## config.mk

```make
export PLATFORM = asap7
export DESIGN_NAME = accum_controller
export DESIGN_NICKNAME = d
export VERILOG_FILES = /design/src/rtl/accum_controller.sv
export SDC_FILE = /design/constraint.sdc
export NUM_CORES = 1
export LEC_CHECK = 0
export BUFFER_PORTS_ARGS = -buffer_cell BUFx2_ASAP7_75t_R
export CORE_MARGIN = 1.2
export CORE_UTILIZATION = 36
export CORNER = TC
export DETAILED_ROUTE_END_ITERATION = 8
export SLEW_MARGIN = 20
export SYNTH_ARGS = -nofsm -noshare
export SYNTH_HDL_FRONTEND = slang
export SYNTH_SLANG_ARGS = --single-unit
```

## constraint.sdc

```tcl
# times in ps, capacitances in fF
create_clock -name clock -period 250 [get_ports clock]
set_clock_uncertainty 15 [all_clocks]
set_input_delay 37.5 -clock clock [delete_from_list [all_inputs] [get_ports clock]]
set_output_delay 37.5 -clock clock [all_outputs]
set_load 1 [all_outputs]
```

## src/rtl/accum_controller.sv

```systemverilog
// accum_controller: sequences a clear/load/add datapath that accumulates up
// to N_MAX operands into F and stops early when an add would reach 128.
module accum_controller #(
    parameter int unsigned N_MAX = 15
) (
    input  logic       clock,
    input  logic       rst,
    input  logic       start,
    input  logic       stop,
    input  logic       in_valid,
    output logic       in_ready,
    input  logic       fgt127,
    output logic [1:0] sel,
    output logic       busy,
    output logic       done,
    output logic       sat,
    output logic [3:0] count
);

    typedef enum logic [2:0] {
        ST_IDLE,
        ST_CLEAR,
        ST_LOAD,
        ST_ACCUM,
        ST_DONE
    } state_t;

    localparam logic [3:0] COUNT_MAX = 4'(N_MAX);

    localparam logic [1:0] SEL_CLEAR = 2'b00;
    localparam logic [1:0] SEL_LOAD  = 2'b01;
    localparam logic [1:0] SEL_ADD   = 2'b10;
    localparam logic [1:0] SEL_HOLD  = 2'b11;

    state_t state;

    // Datapath command and operand handshake; reset forces hold with no beat taken
    always_comb begin
        sel      = SEL_HOLD;
        in_ready = 1'b0;
        if (!rst) begin
            case (state)
                ST_CLEAR: sel = SEL_CLEAR;
                ST_LOAD: begin
                    if (!stop && in_valid) begin
                        sel      = SEL_LOAD;
                        in_ready = 1'b1;
                    end
                end
                ST_ACCUM: begin
                    // An overflowing beat is still consumed, but F is held.
                    if (!stop && in_valid) begin
                        in_ready = 1'b1;
                        if (!fgt127) begin
                            sel = SEL_ADD;
                        end
                    end
                end
                default: ;
            endcase
        end
    end

    // Run sequencing with registered status outputs
    always_ff @(posedge clock) begin
        if (rst) begin
            state <= ST_IDLE;
            count <= '0;
            sat   <= 1'b0;
            busy  <= 1'b0;
            done  <= 1'b0;
        end else begin
            done <= 1'b0;
            case (state)
                ST_IDLE: begin
                    if (start) begin
                        state <= ST_CLEAR;
                        count <= '0;
                        sat   <= 1'b0;
                        busy  <= 1'b1;
                    end
                end
                ST_CLEAR: begin
                    state <= ST_LOAD;
                end
                ST_LOAD: begin
                    if (stop) begin
                        state <= ST_DONE;
                        busy  <= 1'b0;
                        done  <= 1'b1;
                    end else if (in_valid) begin
                        count <= 4'd1;
                        if (COUNT_MAX == 4'd1) begin
                            state <= ST_DONE;
                            busy  <= 1'b0;
                            done  <= 1'b1;
                        end else begin
                            state <= ST_ACCUM;
                        end
                    end
                end
                ST_ACCUM: begin
                    if (stop) begin
                        state <= ST_DONE;
                        busy  <= 1'b0;
                        done  <= 1'b1;
                    end else if (in_valid) begin
                        if (fgt127) begin
                            sat   <= 1'b1;
                            state <= ST_DONE;
                            busy  <= 1'b0;
                            done  <= 1'b1;
                        end else begin
                            count <= count + 4'd1;
                            if (count + 4'd1 == COUNT_MAX) begin
                                state <= ST_DONE;
                                busy  <= 1'b0;
                                done  <= 1'b1;
                            end
                        end
                    end
                end
                ST_DONE: begin
                    state <= ST_IDLE;
                end
                default: begin
                    state <= ST_IDLE;
                    busy  <= 1'b0;
                end
            endcase
        end
    end

endmodule

```

## asap7_excerpts/config.mk

```make
# From asap7/config.mk (excerpt)
# A value set with ?= is a default, which the design's own settings replace.
export DONT_USE_CELLS          = *x1p*_ASAP7* *xp*_ASAP7*
export DONT_USE_CELLS          += SDF* ICG*
export IO_PLACER_H             ?= M4
export IO_PLACER_V             ?= M5
export PLACE_DENSITY ?= 0.60
export MIN_ROUTING_LAYER       ?= M2
export MIN_CLK_ROUTING_LAYER   ?= M4
export MAX_ROUTING_LAYER       ?= M7
```

## asap7_excerpts/tech.lef

```lef
# From asap7/lef/asap7_tech_1x_201209.lef (excerpt)
LAYER M1
  TYPE ROUTING ;
  DIRECTION VERTICAL ;
  PITCH 0.036 ;
  WIDTH 0.018 ;
END M1
LAYER M2
  TYPE ROUTING ;
  DIRECTION HORIZONTAL ;
  WIDTH 0.018 ;
  PITCH 0.045 0.036 ;
END M2
LAYER M3
  TYPE ROUTING ;
  DIRECTION VERTICAL ;
  PITCH 0.036 ;
  WIDTH 0.018 ;
END M3
LAYER M4
  TYPE ROUTING ;
  DIRECTION HORIZONTAL ;
  PITCH 0.048 ;
  WIDTH 0.024 ;
END M4
LAYER M5
  TYPE ROUTING ;
  DIRECTION VERTICAL ;
  PITCH 0.048 ;
  WIDTH 0.024 ;
END M5
LAYER M6
  TYPE ROUTING ;
  DIRECTION HORIZONTAL ;
  PITCH 0.064 ;
  WIDTH 0.032 ;
END M6
LAYER M7
  TYPE ROUTING ;
  DIRECTION VERTICAL ;
  PITCH 0.064 ;
  WIDTH 0.032 ;
  TYPE ROUTING ;
  DIRECTION VERTICAL ;
END M7
# From asap7/lef/asap7sc7p5t_28_R_1x_220121a.lef (excerpt)
SITE asap7sc7p5t
  CLASS CORE ;
  SIZE 0.054 BY 0.270 ;
END asap7sc7p5t
```

## asap7_excerpts/setRC.tcl

```tcl
# From asap7/setRC.tcl (excerpt)
# kohm/um and fF/um, for estimates until the routed wires are extracted.
set_layer_rc -layer M2 -resistance 4.62311E-02 -capacitance 1.84542E-01
set_layer_rc -layer M3 -resistance 3.63251E-02 -capacitance 1.53955E-01
set_layer_rc -layer M4 -resistance 2.03083E-02 -capacitance 1.89434E-01
set_layer_rc -layer M5 -resistance 1.93005E-02 -capacitance 1.71593E-01
set_layer_rc -layer M6 -resistance 1.18619E-02 -capacitance 1.76146E-01
set_layer_rc -layer M7 -resistance 1.25311E-02 -capacitance 1.47030E-01
set_wire_rc -signal -resistance 3.23151E-02 -capacitance 1.73323E-01
set_wire_rc -clock -resistance 5.13971E-02 -capacitance 1.44549E-01
```

## asap7_excerpts/cells.lib

```liberty
/* Excerpt of the cell library that the flow read, with its values unchanged. Cells: for some kinds
   of gate, the type with the most instances after synthesis (run 1). Some cells of the worst setup
   path after synthesis (run 1) are included. Some of that path's arcs have their delay table, with
   only the index points near the path's slews and loads. Of an arc's conditions, only those that
   set its delay on the path are kept. All files have the units and conditions of the first.
   Everything else is left out. */
/* asap7/lib/NLDM/asap7sc7p5t_AO_RVT_TT_nldm_211120.lib.gz */
library (asap7sc7p5t_AO_RVT_TT_nldm_211120) {
  delay_model : table_lookup;
  capacitive_load_unit (1,ff);
  leakage_power_unit : "1pW";
  time_unit : "1ps";
  voltage_unit : "1V";
  nom_temperature : 25;
  nom_voltage : 0.7;
  operating_conditions (PVT_0P7V_25C) {
    process : 1;
    temperature : 25;
    voltage : 0.7;
  }
  lu_table_template (delay_template_7x7_x1) {
    variable_1 : input_net_transition;
    variable_2 : total_output_net_capacitance;
  }
  cell (AO32x2_ASAP7_75t_R) {
    area : 0.13122;
    pin (Y) {
      direction : output;
      function : "(A1 * A2 * A3) + (B1 * B2)";
      timing () {
        related_pin : "A1";
        timing_sense : positive_unate;
        timing_type : combinational;
        when : "(A2 * A3 * B1 * !B2)";
        cell_rise (delay_template_7x7_x1) {
          index_1 ("10, 20, 40, 80");
          index_2 ("2.88, 5.76, 11.52");
          values ( \
            "33.0961, 40.1571, 52.5243", \
            "36.1495, 43.2136, 55.5854", \
            "42.0146, 49.0751, 61.4505", \
            "50.8546, 58.0438, 70.6176" \
          );
        }
      }
    }
    pin (A1) {
      direction : input;
      capacitance : 0.508399;
      rise_capacitance : 0.503929;
      fall_capacitance : 0.508399;
    }
    pin (A2) {
      direction : input;
      capacitance : 0.416656;
      rise_capacitance : 0.416656;
      fall_capacitance : 0.413414;
    }
    pin (A3) {
      direction : input;
      capacitance : 0.463995;
      rise_capacitance : 0.463995;
      fall_capacitance : 0.460589;
    }
    pin (B1) {
      direction : input;
      capacitance : 0.444464;
      rise_capacitance : 0.444464;
      fall_capacitance : 0.444424;
    }
    pin (B2) {
      direction : input;
      capacitance : 0.401344;
      rise_capacitance : 0.401344;
      fall_capacitance : 0.396223;
    }
  }
}
/* asap7/lib/NLDM/asap7sc7p5t_INVBUF_RVT_TT_nldm_220122.lib.gz */
library (asap7sc7p5t_INVBUF_RVT_TT_nldm_211120) {
  lu_table_template (delay_template_7x7_x1) {
    variable_1 : input_net_transition;
    variable_2 : total_output_net_capacitance;
  }
  cell (INVx1_ASAP7_75t_R) {
    area : 0.04374;
    leakage_power () {
      value : 51.1588;
    }
    pin (Y) {
      direction : output;
      function : "!A";
      timing () {
        related_pin : "A";
        timing_sense : negative_unate;
        timing_type : combinational;
        cell_rise (delay_template_7x7_x1) {
          index_1 ("20, 40, 80");
          index_2 ("1.44, 2.88, 5.76");
          values ( \
            "15.2686, 21.1646, 32.4575", \
            "20.6986, 28.2361, 39.9619", \
            "28.1233, 38.7407, 54.3196" \
          );
        }
      }
    }
    pin (A) {
      direction : input;
      capacitance : 0.619928;
      rise_capacitance : 0.619928;
      fall_capacitance : 0.619647;
    }
  }
}
/* asap7/lib/NLDM/asap7sc7p5t_OA_RVT_TT_nldm_211120.lib.gz */
library (asap7sc7p5t_OA_RVT_TT_nldm_211120) {
  cell (OA21x2_ASAP7_75t_R) {
    area : 0.10206;
    leakage_power () {
      value : 177.822;
    }
    pin (Y) {
      direction : output;
      function : "(A1 * B) + (A2 * B)";
    }
    pin (A1) {
      direction : input;
      capacitance : 0.554684;
      rise_capacitance : 0.547145;
      fall_capacitance : 0.554684;
    }
    pin (A2) {
      direction : input;
      capacitance : 0.584891;
      rise_capacitance : 0.583924;
      fall_capacitance : 0.584891;
    }
    pin (B) {
      direction : input;
      capacitance : 0.572654;
      rise_capacitance : 0.572654;
      fall_capacitance : 0.565111;
    }
  }
}
/* asap7/lib/NLDM/asap7sc7p5t_SEQ_RVT_TT_nldm_220123.lib */
library (asap7sc7p5t_SEQ_RVT_TT_nldm_220123) {
  lu_table_template (delay_template_7x7) {
    variable_1 : input_net_transition;
    variable_2 : total_output_net_capacitance;
  }
  cell (DFFHQNx1_ASAP7_75t_R) {
    area : 0.2916;
    leakage_power () {
      value : 229.737;
    }
    pin (QN) {
      direction : output;
      function : "IQN";
      timing () {
        related_pin : "CLK";
        timing_sense : non_unate;
        timing_type : rising_edge;
        cell_fall (delay_template_7x7) {
          index_1 ("5, 10");
          index_2 ("1.44, 2.88, 5.76");
          values ( \
            "50.6291, 58.9449, 71.3712", \
            "52.3665, 60.6831, 73.1098" \
          );
        }
      }
    }
    pin (CLK) {
      direction : input;
      capacitance : 0.474736;
      rise_capacitance : 0.474467;
      fall_capacitance : 0.474736;
    }
    pin (D) {
      direction : input;
      capacitance : 0.558822;
      rise_capacitance : 0.558822;
      fall_capacitance : 0.555706;
    }
    ff (IQN,IQNN) {
      clocked_on : "CLK";
      next_state : "!D";
    }
  }
}
/* asap7/lib/NLDM/asap7sc7p5t_SIMPLE_RVT_TT_nldm_211120.lib.gz */
library (asap7sc7p5t_SIMPLE_RVT_TT_nldm_211120) {
  lu_table_template (delay_template_7x7_x1) {
    variable_1 : input_net_transition;
    variable_2 : total_output_net_capacitance;
  }
  cell (AND3x2_ASAP7_75t_R) {
    area : 0.10206;
    pin (Y) {
      direction : output;
      function : "(A * B * C)";
      timing () {
        related_pin : "A";
        timing_sense : positive_unate;
        timing_type : combinational;
        cell_rise (delay_template_7x7_x1) {
          index_1 ("20, 40");
          index_2 ("1.44, 2.88, 5.76, 11.52");
          values ( \
            "31.0709, 35.2807, 42.2934, 54.6271", \
            "36.7671, 40.9843, 48.0089, 60.3513" \
          );
        }
      }
      timing () {
        related_pin : "C";
        timing_sense : positive_unate;
        timing_type : combinational;
        cell_rise (delay_template_7x7_x1) {
          index_1 ("5, 10");
          index_2 ("1.44, 2.88");
          values ( \
            "28.4728, 32.6831", \
            "29.4697, 33.7003" \
          );
        }
      }
    }
    pin (A) {
      direction : input;
      capacitance : 0.590458;
      rise_capacitance : 0.589166;
      fall_capacitance : 0.590458;
    }
    pin (B) {
      direction : input;
      capacitance : 0.550805;
      rise_capacitance : 0.550805;
      fall_capacitance : 0.539369;
    }
    pin (C) {
      direction : input;
      capacitance : 0.584114;
      rise_capacitance : 0.584114;
      fall_capacitance : 0.571866;
    }
  }
  cell (OR3x1_ASAP7_75t_R) {
    area : 0.08748;
    pin (Y) {
      direction : output;
      function : "(A) + (B) + (C)";
      timing () {
        related_pin : "B";
        timing_sense : positive_unate;
        timing_type : combinational;
        cell_rise (delay_template_7x7_x1) {
          index_1 ("10, 20, 40");
          index_2 ("0.72, 1.44");
          values ( \
            "15.564, 18.6326", \
            "18.5964, 21.6863", \
            "22.7478, 25.8686" \
          );
        }
      }
    }
    pin (A) {
      direction : input;
      capacitance : 0.591509;
      rise_capacitance : 0.591509;
      fall_capacitance : 0.589412;
    }
    pin (B) {
      direction : input;
      capacitance : 0.553062;
      rise_capacitance : 0.541743;
      fall_capacitance : 0.553062;
    }
    pin (C) {
      direction : input;
      capacitance : 0.553348;
      rise_capacitance : 0.540973;
      fall_capacitance : 0.553348;
    }
  }
}
```

# Use of the excerpt's cells after synthesis (run 1)
synth_cells_by_type:
  columns: ["cell_type", "count", "area_um2"]
  rows:
  - ["INVx1", 12, 0.525]
  - ["DFFHQNx1", 10, 2.916]
  - ["OA21x2", 6, 0.612]
  - ["OR3x1", 6, 0.525]
  - ["AND3x2", 2, 0.204]
  - ["AO32x2", 1, 0.131]
  - ["types not in the excerpt (23)", 53, 5.788]
  - ["all cells", 90, 10.702]

# Cell delays on the worst setup path before layout (run 1)
# OpenSTA, ideal clock, no wires.
synth_path_start:
  path_kind: "reg2reg"
  launch_clock_arrival_ps: 0.0
synth_path_arcs:
  columns: ["cell_type", "arc", "edges", "in_slew_ps", "load_fF", "cell_delay_ps"]
  rows:
  - ["DFFHQNx1", "CLK->QN", "rise->fall", 0.0, 3.27, 58.9]
  - ["INVx1", "A->Y", "fall->rise", 37.4, 2.51, 25.5]
  - ["AND3x2", "A->Y", "rise->rise", 30.6, 4.41, 42.0]
  - ["AO32x2", "A1->Y", "rise->rise", 27.5, 3.50, 39.9]
  - ["OR3x1", "B->Y", "rise->rise", 24.4, 0.58, 18.9]
  - ["AND3x2", "C->Y", "rise->rise", 8.9, 0.56, 26.7]
synth_capture:
  arrival_ps: 211.9
  required_ps: 214.9
  path_slack_ps: 3.0

==> flow_summary_export.csv, run 1 <==
group,metric,value,unit
status,outcome,"complete, but fails checks",
status,violations,"setup timing",
synthesis,ys_seq_elements,10,
placed_design,place.gp.congestion,0.469,
worst_setup_path,cp.required,198,ps
synthesis,syn-cell-area,10.7,um2
layout,area_growth,39.2,%
pwr,pwr_density_cell,12800,mW/mm2
worst_setup_path,r2r_cells,6,
drt,drt-total-wl,253,um
layout,fin_cells,164,
layout,nFillCells,150,
die,core_region_area,27.7,um2
drt,via_per_inst,6.15,
pwr,peakVddDrop,4.76,mV
placed_design,placed_cell_area,13.5,um2
drt,drc_errors,0,
cts,clock-root-buffer,"BUFx2",
synthesis,yosys-top-cells-count,"INVx1, DFFHQNx1, OA21x2, OR3x1",
layout,regArea,2.92,um2
global_routing,grtUsageTotal,5.26,%
timing,hold_viol_final,0,
timing,finalCritPeriodShare,106,%
layout,final_nets,134,
hold_path,whs_path_depth,2,
drt,antenna_left,0,
cts,clk_latency,40,ps
timing,slew_headroom,81.7,%
die,die_h,7.85,um
timing,maxSlewViolCount,0,
cts,cts-hold-fix-buffers,0,
layout,drive_gt1_share,51.6,%
worst_setup_path,path_depth,5,
die,ios,16,
timing,fmax,3.76,GHz
layout,design_area,14.9,um2
timing,rsz0062_at_grt,"true",
worst_setup_path,crit_type,"register to output pin",
cts,clk_pin_slew,19,ps
worst_setup_path,crit_arrival,213,ps
pwr,fin_total_pwr,0.191,mW
timing,setup_viol,3,
synthesis,synth.top_cell.area_share,27.2,%
hold_path,hp-class,"input pin to register",
synthesis,synthArstFlopShare,0,%
drt,drtIter0Drc,19,
placed_design,dp_hpwl,178,um
drt,first_pass_iters,2,
die,dieArea,61.7,um2
synthesis,synth_fp_nets,96,
worst_setup_path,worstPathCellList,"INVx1 > AND3x2 > OA21x2 > OR4x1 > BUFx3",
cts,clockBufferDepth,2,
synthesis,ys_warn_count,1,
layout,antenna_cells,0,
worst_setup_path,critPathTopFamily,"flip-flops",
placed_design,port_buffers,15,
synthesis,yosysMostFrequentCell,"INVx1",
worst_setup_path,crit_slowest_cell,"DFFHQNx1",
flow_run,timing.max_cap.violations,0,
worst_setup_path,reg2reg_slack,-0.8,ps
layout,multi_input_area,6.50,um2
timing,finalCriticalPeriod,266,ps
cts,cts_inserted_buffers,3,
global_routing,grt_max_degree,11,
drt,routedWlPerCell,1.54,um
die,initial_core_util,38.6,%
global_routing,overflow,0,
worst_setup_path,cp-start-kind,"register",
die,die_w,7.85,um
worst_setup_path,path_buf_inv,2,
cts,h-tree-depth,1,
drt,num_vias,1008,
pwr,p_leak,15.1,nW
cts,cts_tree,"done",
global_routing,grt_pass1_wl,397,um
synthesis,syn_inst,90,
worst_setup_path,crit_path_end_kind,"output pin",
global_routing,first_global_vias,886,
worst_setup_path,cp_max_fo,3,
die,num_rows,19,
placed_design,dp.cells,152,
synthesis,ys.flop_type,"DFFHQNx1",
synthesis,yosys.area.top_type,"DFFHQNx1",
synthesis,yosysSeqAreaShare,27.2,%
cts,cts.sinks,10,
synthesis,yosysUniqueCellTypes,29,
timing,layout_setup_ws,-15.7,ps
worst_setup_path,cp_slowest_stage_delay,62,ps
synthesis,synth_area_leaders,"DFFHQNx1, OA21x2, OAI21x1",
synthesis,avgSynthCellArea,0.119,um2
timing,worst-slew-pin-transition,58.5,ps
[worst reg2reg max path, stage by stage (launching register included)]
cell      delay, ps
DFFHQNx1         62
BUFx3            29
OR4x1            41
OAI21x1          10
AO32x2           37
OR3x1            20
AND3x2           27
[per-layer routing]
layer / global-route usage [%] / wire length, um / share of wire (%)
M2: 10.7 / 91 / 36
M3: 10.6 / 124 / 49
M4: 2.00 / 24 / 9.5
M5: 2.40 / 12 / 4.7
M6: 0 / 0 / 0
M7: 0 / 0 / 0
[cells in the final DEF, fill, tap and decap left out]
cell type,instances
AOI21x1,3
AO32x2,1
DFFHQNx1,10
OR3x1,6
OR4x1,4
OR5x1,3
BUFx4f,1
AND5x1,1
INVx3,1
AO21x1,4
NAND2x2,1
OR2x2,3
AOI211x1,2
INVx2,1
NOR2x1,1
OA211x2,1
OA21x2,6
AO221x1,1
INVx8,1
AND2x2,4
AND3x2,2
BUFx6f,3
AND4x1,2
OA31x2,1
INVx1,12
AND3x1,5
BUFx3,22
OAI21x1,5
AO31x2,1
AND2x4,1
BUFx2,15
NAND2x1,2
[flip-flops by register name, summed over array words and instances (netlist names)]
register,flops
done,1
busy,1
count,4
sat,1
state,3
[cell families (layout without fill, tap and decap cells)]
kind of cell	Yosys count	after routing	share of synthesized area, %
flops	10	10	27.2
simple gates	35	35	30.8
buf+inv	20	56	13.1
compound gates	25	25	28.9
[power breakdown]
part	switching, mW	total, mW	internal, mW
registers	0.00364	0.0586	0.0549
logic	0.0458	0.104	0.0586
clock network	0.0155	0.0279	0.0123
[through the flow]
| stage | util [%] | setup TNS [ps] | setup WS (ps) | hold WS (ps) |
|---|---|---|---|---|
| global placement | 48.8 | 0 | 11.1 | 51.6 |
| global route | 53.8 | -52.9 | -22.4 | 5.22 |
| detailed placement | 48.8 | 0 | 8.47 | 51.5 |
| finish | 53.8 | -26.9 | -15.7 | 6.00 |
| CTS | 52.1 | -27.3 | -15.0 | 5.34 |
| floorplan | - | 0 | 3.00 | 39.4 |
[timing repair]
item                       CTS  global route
setup buffers                8             4
setup endpoints to repair    3             9
pin swaps                    3             9
resized for setup            6             5
[worst paths after layout]
path | from | to
setup / recovery | state[0] | sel[0]
setup reg to reg | state[0] | state[0]
hold / removal | rst | count[0]
hold reg to reg | count[3] | count[3]
[layout make-up]
class,instances,share of cell area (%)
Sequential cell,10,19.6
Tap cell,38,7.44
Multi-Input combinational cell,60,43.6
Inverter,15,5.38
Timing Repair Buffer,38,22.5
Clock buffer,3,1.47
No activity file was read; power rests on OpenSTA's default activity.
==> run 2, diff against run 1 <==
--- a/config.mk
+++ b/config.mk
@@ -10,6 +10,7 @@
 export CORE_UTILIZATION = 36
 export CORNER = TC
 export DETAILED_ROUTE_END_ITERATION = 8
+export PLACE_DENSITY = 0.66
 export SLEW_MARGIN = 20
 export SYNTH_ARGS = -nofsm -noshare
 export SYNTH_HDL_FRONTEND = slang
==> run 2 against run 1 <==
  * The flow still finishes with violations (setup timing)
  * Critical path depth fell by 1
  * Core utilization fell by 0.63 points
  * First-iteration DRC count rose to 2.8 times the previous value
  * Non-clock buffer count fell by 3
  * Combinational power fell by 8%
  * Die area did not move
  * Routed wire length fell by 8.7%
  * Global-route usage fell by 0.13 points
  * Cell area fell by 1.2%
  * Clock-buffer cell count rose by 1
  * Critical path type unchanged
  * Largest cell class unchanged
  * Largest power group unchanged
==> flow_summary_export.csv, run 2 (same netlist as run 1, synthesis figures left out) <==
group,metric,value,unit
status,outcome,"complete, but fails checks",
status,violations,"setup timing",
hold_path,hp-start,"rst",
worst_setup_path,cp_slowest_stage_delay,70,ps
drt,num_vias,957,
drt,drc_errors,0,
drt,drtIter0Drc,54,
die,dieArea,61.7,um2
layout,fin_cells,162,
timing,finalCritPeriodShare,109,%
global_routing,grtUsageTotal,5.13,%
layout,area_growth,37.6,%
layout,top_regs,"count: 4 flops, state: 3 flops",
cts,cts_inserted_buffers,3,
worst_setup_path,reg2reg_from,"state[1]",
die,die_h,7.85,um
worst_setup_path,cp_max_fo,4,
layout,drive_gt1_share,52.4,%
placed_design,place_ws,7.04,ps
layout,multi_input_area,6.56,um2
die,die_w,7.85,um
timing,hold_viol_final,0,
placed_design,place.gp.congestion,0.479,
layout,final_common_cell,"BUFx3",
placed_design,dp.cells,153,
timing,setup_viol,3,
worst_setup_path,crit_arrival,221,ps
hold_path,hp-class,"input pin to register",
worst_setup_path,worstPathCellList,"AND3x4 > OA21x2 > OR4x1 > BUFx3",
layout,largest_reg_flops,4,
die,initial_core_util,38.6,%
cts,h-tree-depth,1,
worst_setup_path,crit_path_end_kind,"output pin",
placed_design,placed_cell_area,13.6,um2
worst_setup_path,cp.required,198,ps
drt,routedWlPerCell,1.43,um
die,num_rows,19,
layout,design_area,14.7,um2
drt,drt-total-wl,231,um
layout,final_nets,131,
cts,cts_tree,"done",
layout,antenna_cells,0,
layout,regArea,2.92,um2
cts,clk_pin_slew,22,ps
layout,largest-register,"count",
placed_design,dp_hpwl,176,um
global_routing,first_global_vias,934,
global_routing,overflow,0,
pwr,peakVddDrop,4.49,mV
cts,clockBufferDepth,2,
flow_run,timing.max_cap.violations,0,
drt,antenna_left,0,
pwr,pwr_density_cell,13100,mW/mm2
cts,clk_latency,41,ps
pwr,p_leak,14.7,nW
timing,maxSlewViolCount,0,
timing,layout_setup_ws,-23.1,ps
global_routing,grt_max_degree,11,
timing,worst-slew-pin-transition,58.9,ps
worst_setup_path,crit_path_start,"state[2]",
global_routing,grt_pass1_wl,399,um
cts,cts.sinks,10,
drt,first_pass_iters,3,
cts,clock-root-buffer,"BUFx2",
layout,utilization,53.2,%
timing,slew_headroom,81.6,%
placed_design,port_buffers,15,
worst_setup_path,cp-start-kind,"register",
timing,fmax,3.66,GHz
worst_setup_path,crit_slowest_cell,"DFFHQNx1",
die,ios,16,
layout,nFillCells,146,
timing,finalCriticalPeriod,273,ps
layout,final_cell_mix,"BUFx3, BUFx2, INVx1",
worst_setup_path,crit_type,"register to output pin",
die,core_region_area,27.7,um2
timing,rsz0062_at_grt,"true",
drt,via_per_inst,5.91,
-- run 2: through the flow --
stage | setup TNS [ps] | hold slack, ps | total power [mW]
6_report | -48.0 | 2.94 | 0.192
2_1_floorplan | 0 | 39.4 | 0.120
4_1_cts | -47.3 | 2.56 | 0.188
3_3_place_gp | 0 | 50.0 | 0.142
3_5_place_dp | 0 | 50.2 | 0.142
5_1_grt | -75.5 | 1.72 | 0.200
-- run 2: cell type report --
cell class / count / share of cell area [%]
Clock buffer: 4 / 2.28
Inverter: 15 / 5.54
Sequential cell: 10 / 19.8
Timing Repair Buffer: 35 / 20.3
Multi-Input combinational cell: 60 / 44.6
Tap cell: 38 / 7.52
-- run 2: path summary, 6_finish.rpt --
check,end,slack [ps],cells past startpoint
setup / recovery,sel[0],-23,4
hold / removal,count[3],3,2
setup reg to reg,count[2],3,5
hold reg to reg,sat,54,2
-- run 2: report_power, final --
group	internal (mW)	switching [mW]	leakage (nW)	total, mW
registers	0.0547	0.00338	2.21	0.0581
logic	0.0527	0.0434	12.1	0.0961
clock network	0.0196	0.0186	0.341	0.0382
total	0.127	0.0654	14.7	0.192
-- run 2: repair_timing --
action / 4_1_cts / 5_1_grt
setup buffers: 6 / 0
resized for setup: 4 / 5
pin swaps: 4 / 3
setup endpoints to repair: 3 / 10
hold buffers: 0 / 0
-- run 2: layer usage --
layer	vias to the layer above	part of all wire [%]	global-route usage, %	wire length (um)
M6	0	0	0	0
M7	-	0	0	0
M1	388	-	-	-
M4	16	7.4	1.86	17
M3	49	51	10.4	118
M5	0	5.2	2.19	12
M2	504	36	10.6	83
-- run 2: worst max-delay path, delay by kind of cell (launching register included) --
kind                   cells  cell delay, ps
DFF                        1              70
buffers and inverters      1              20
and+or+nand+nor            2              72
AOI/OAI and AO/OA          1              17
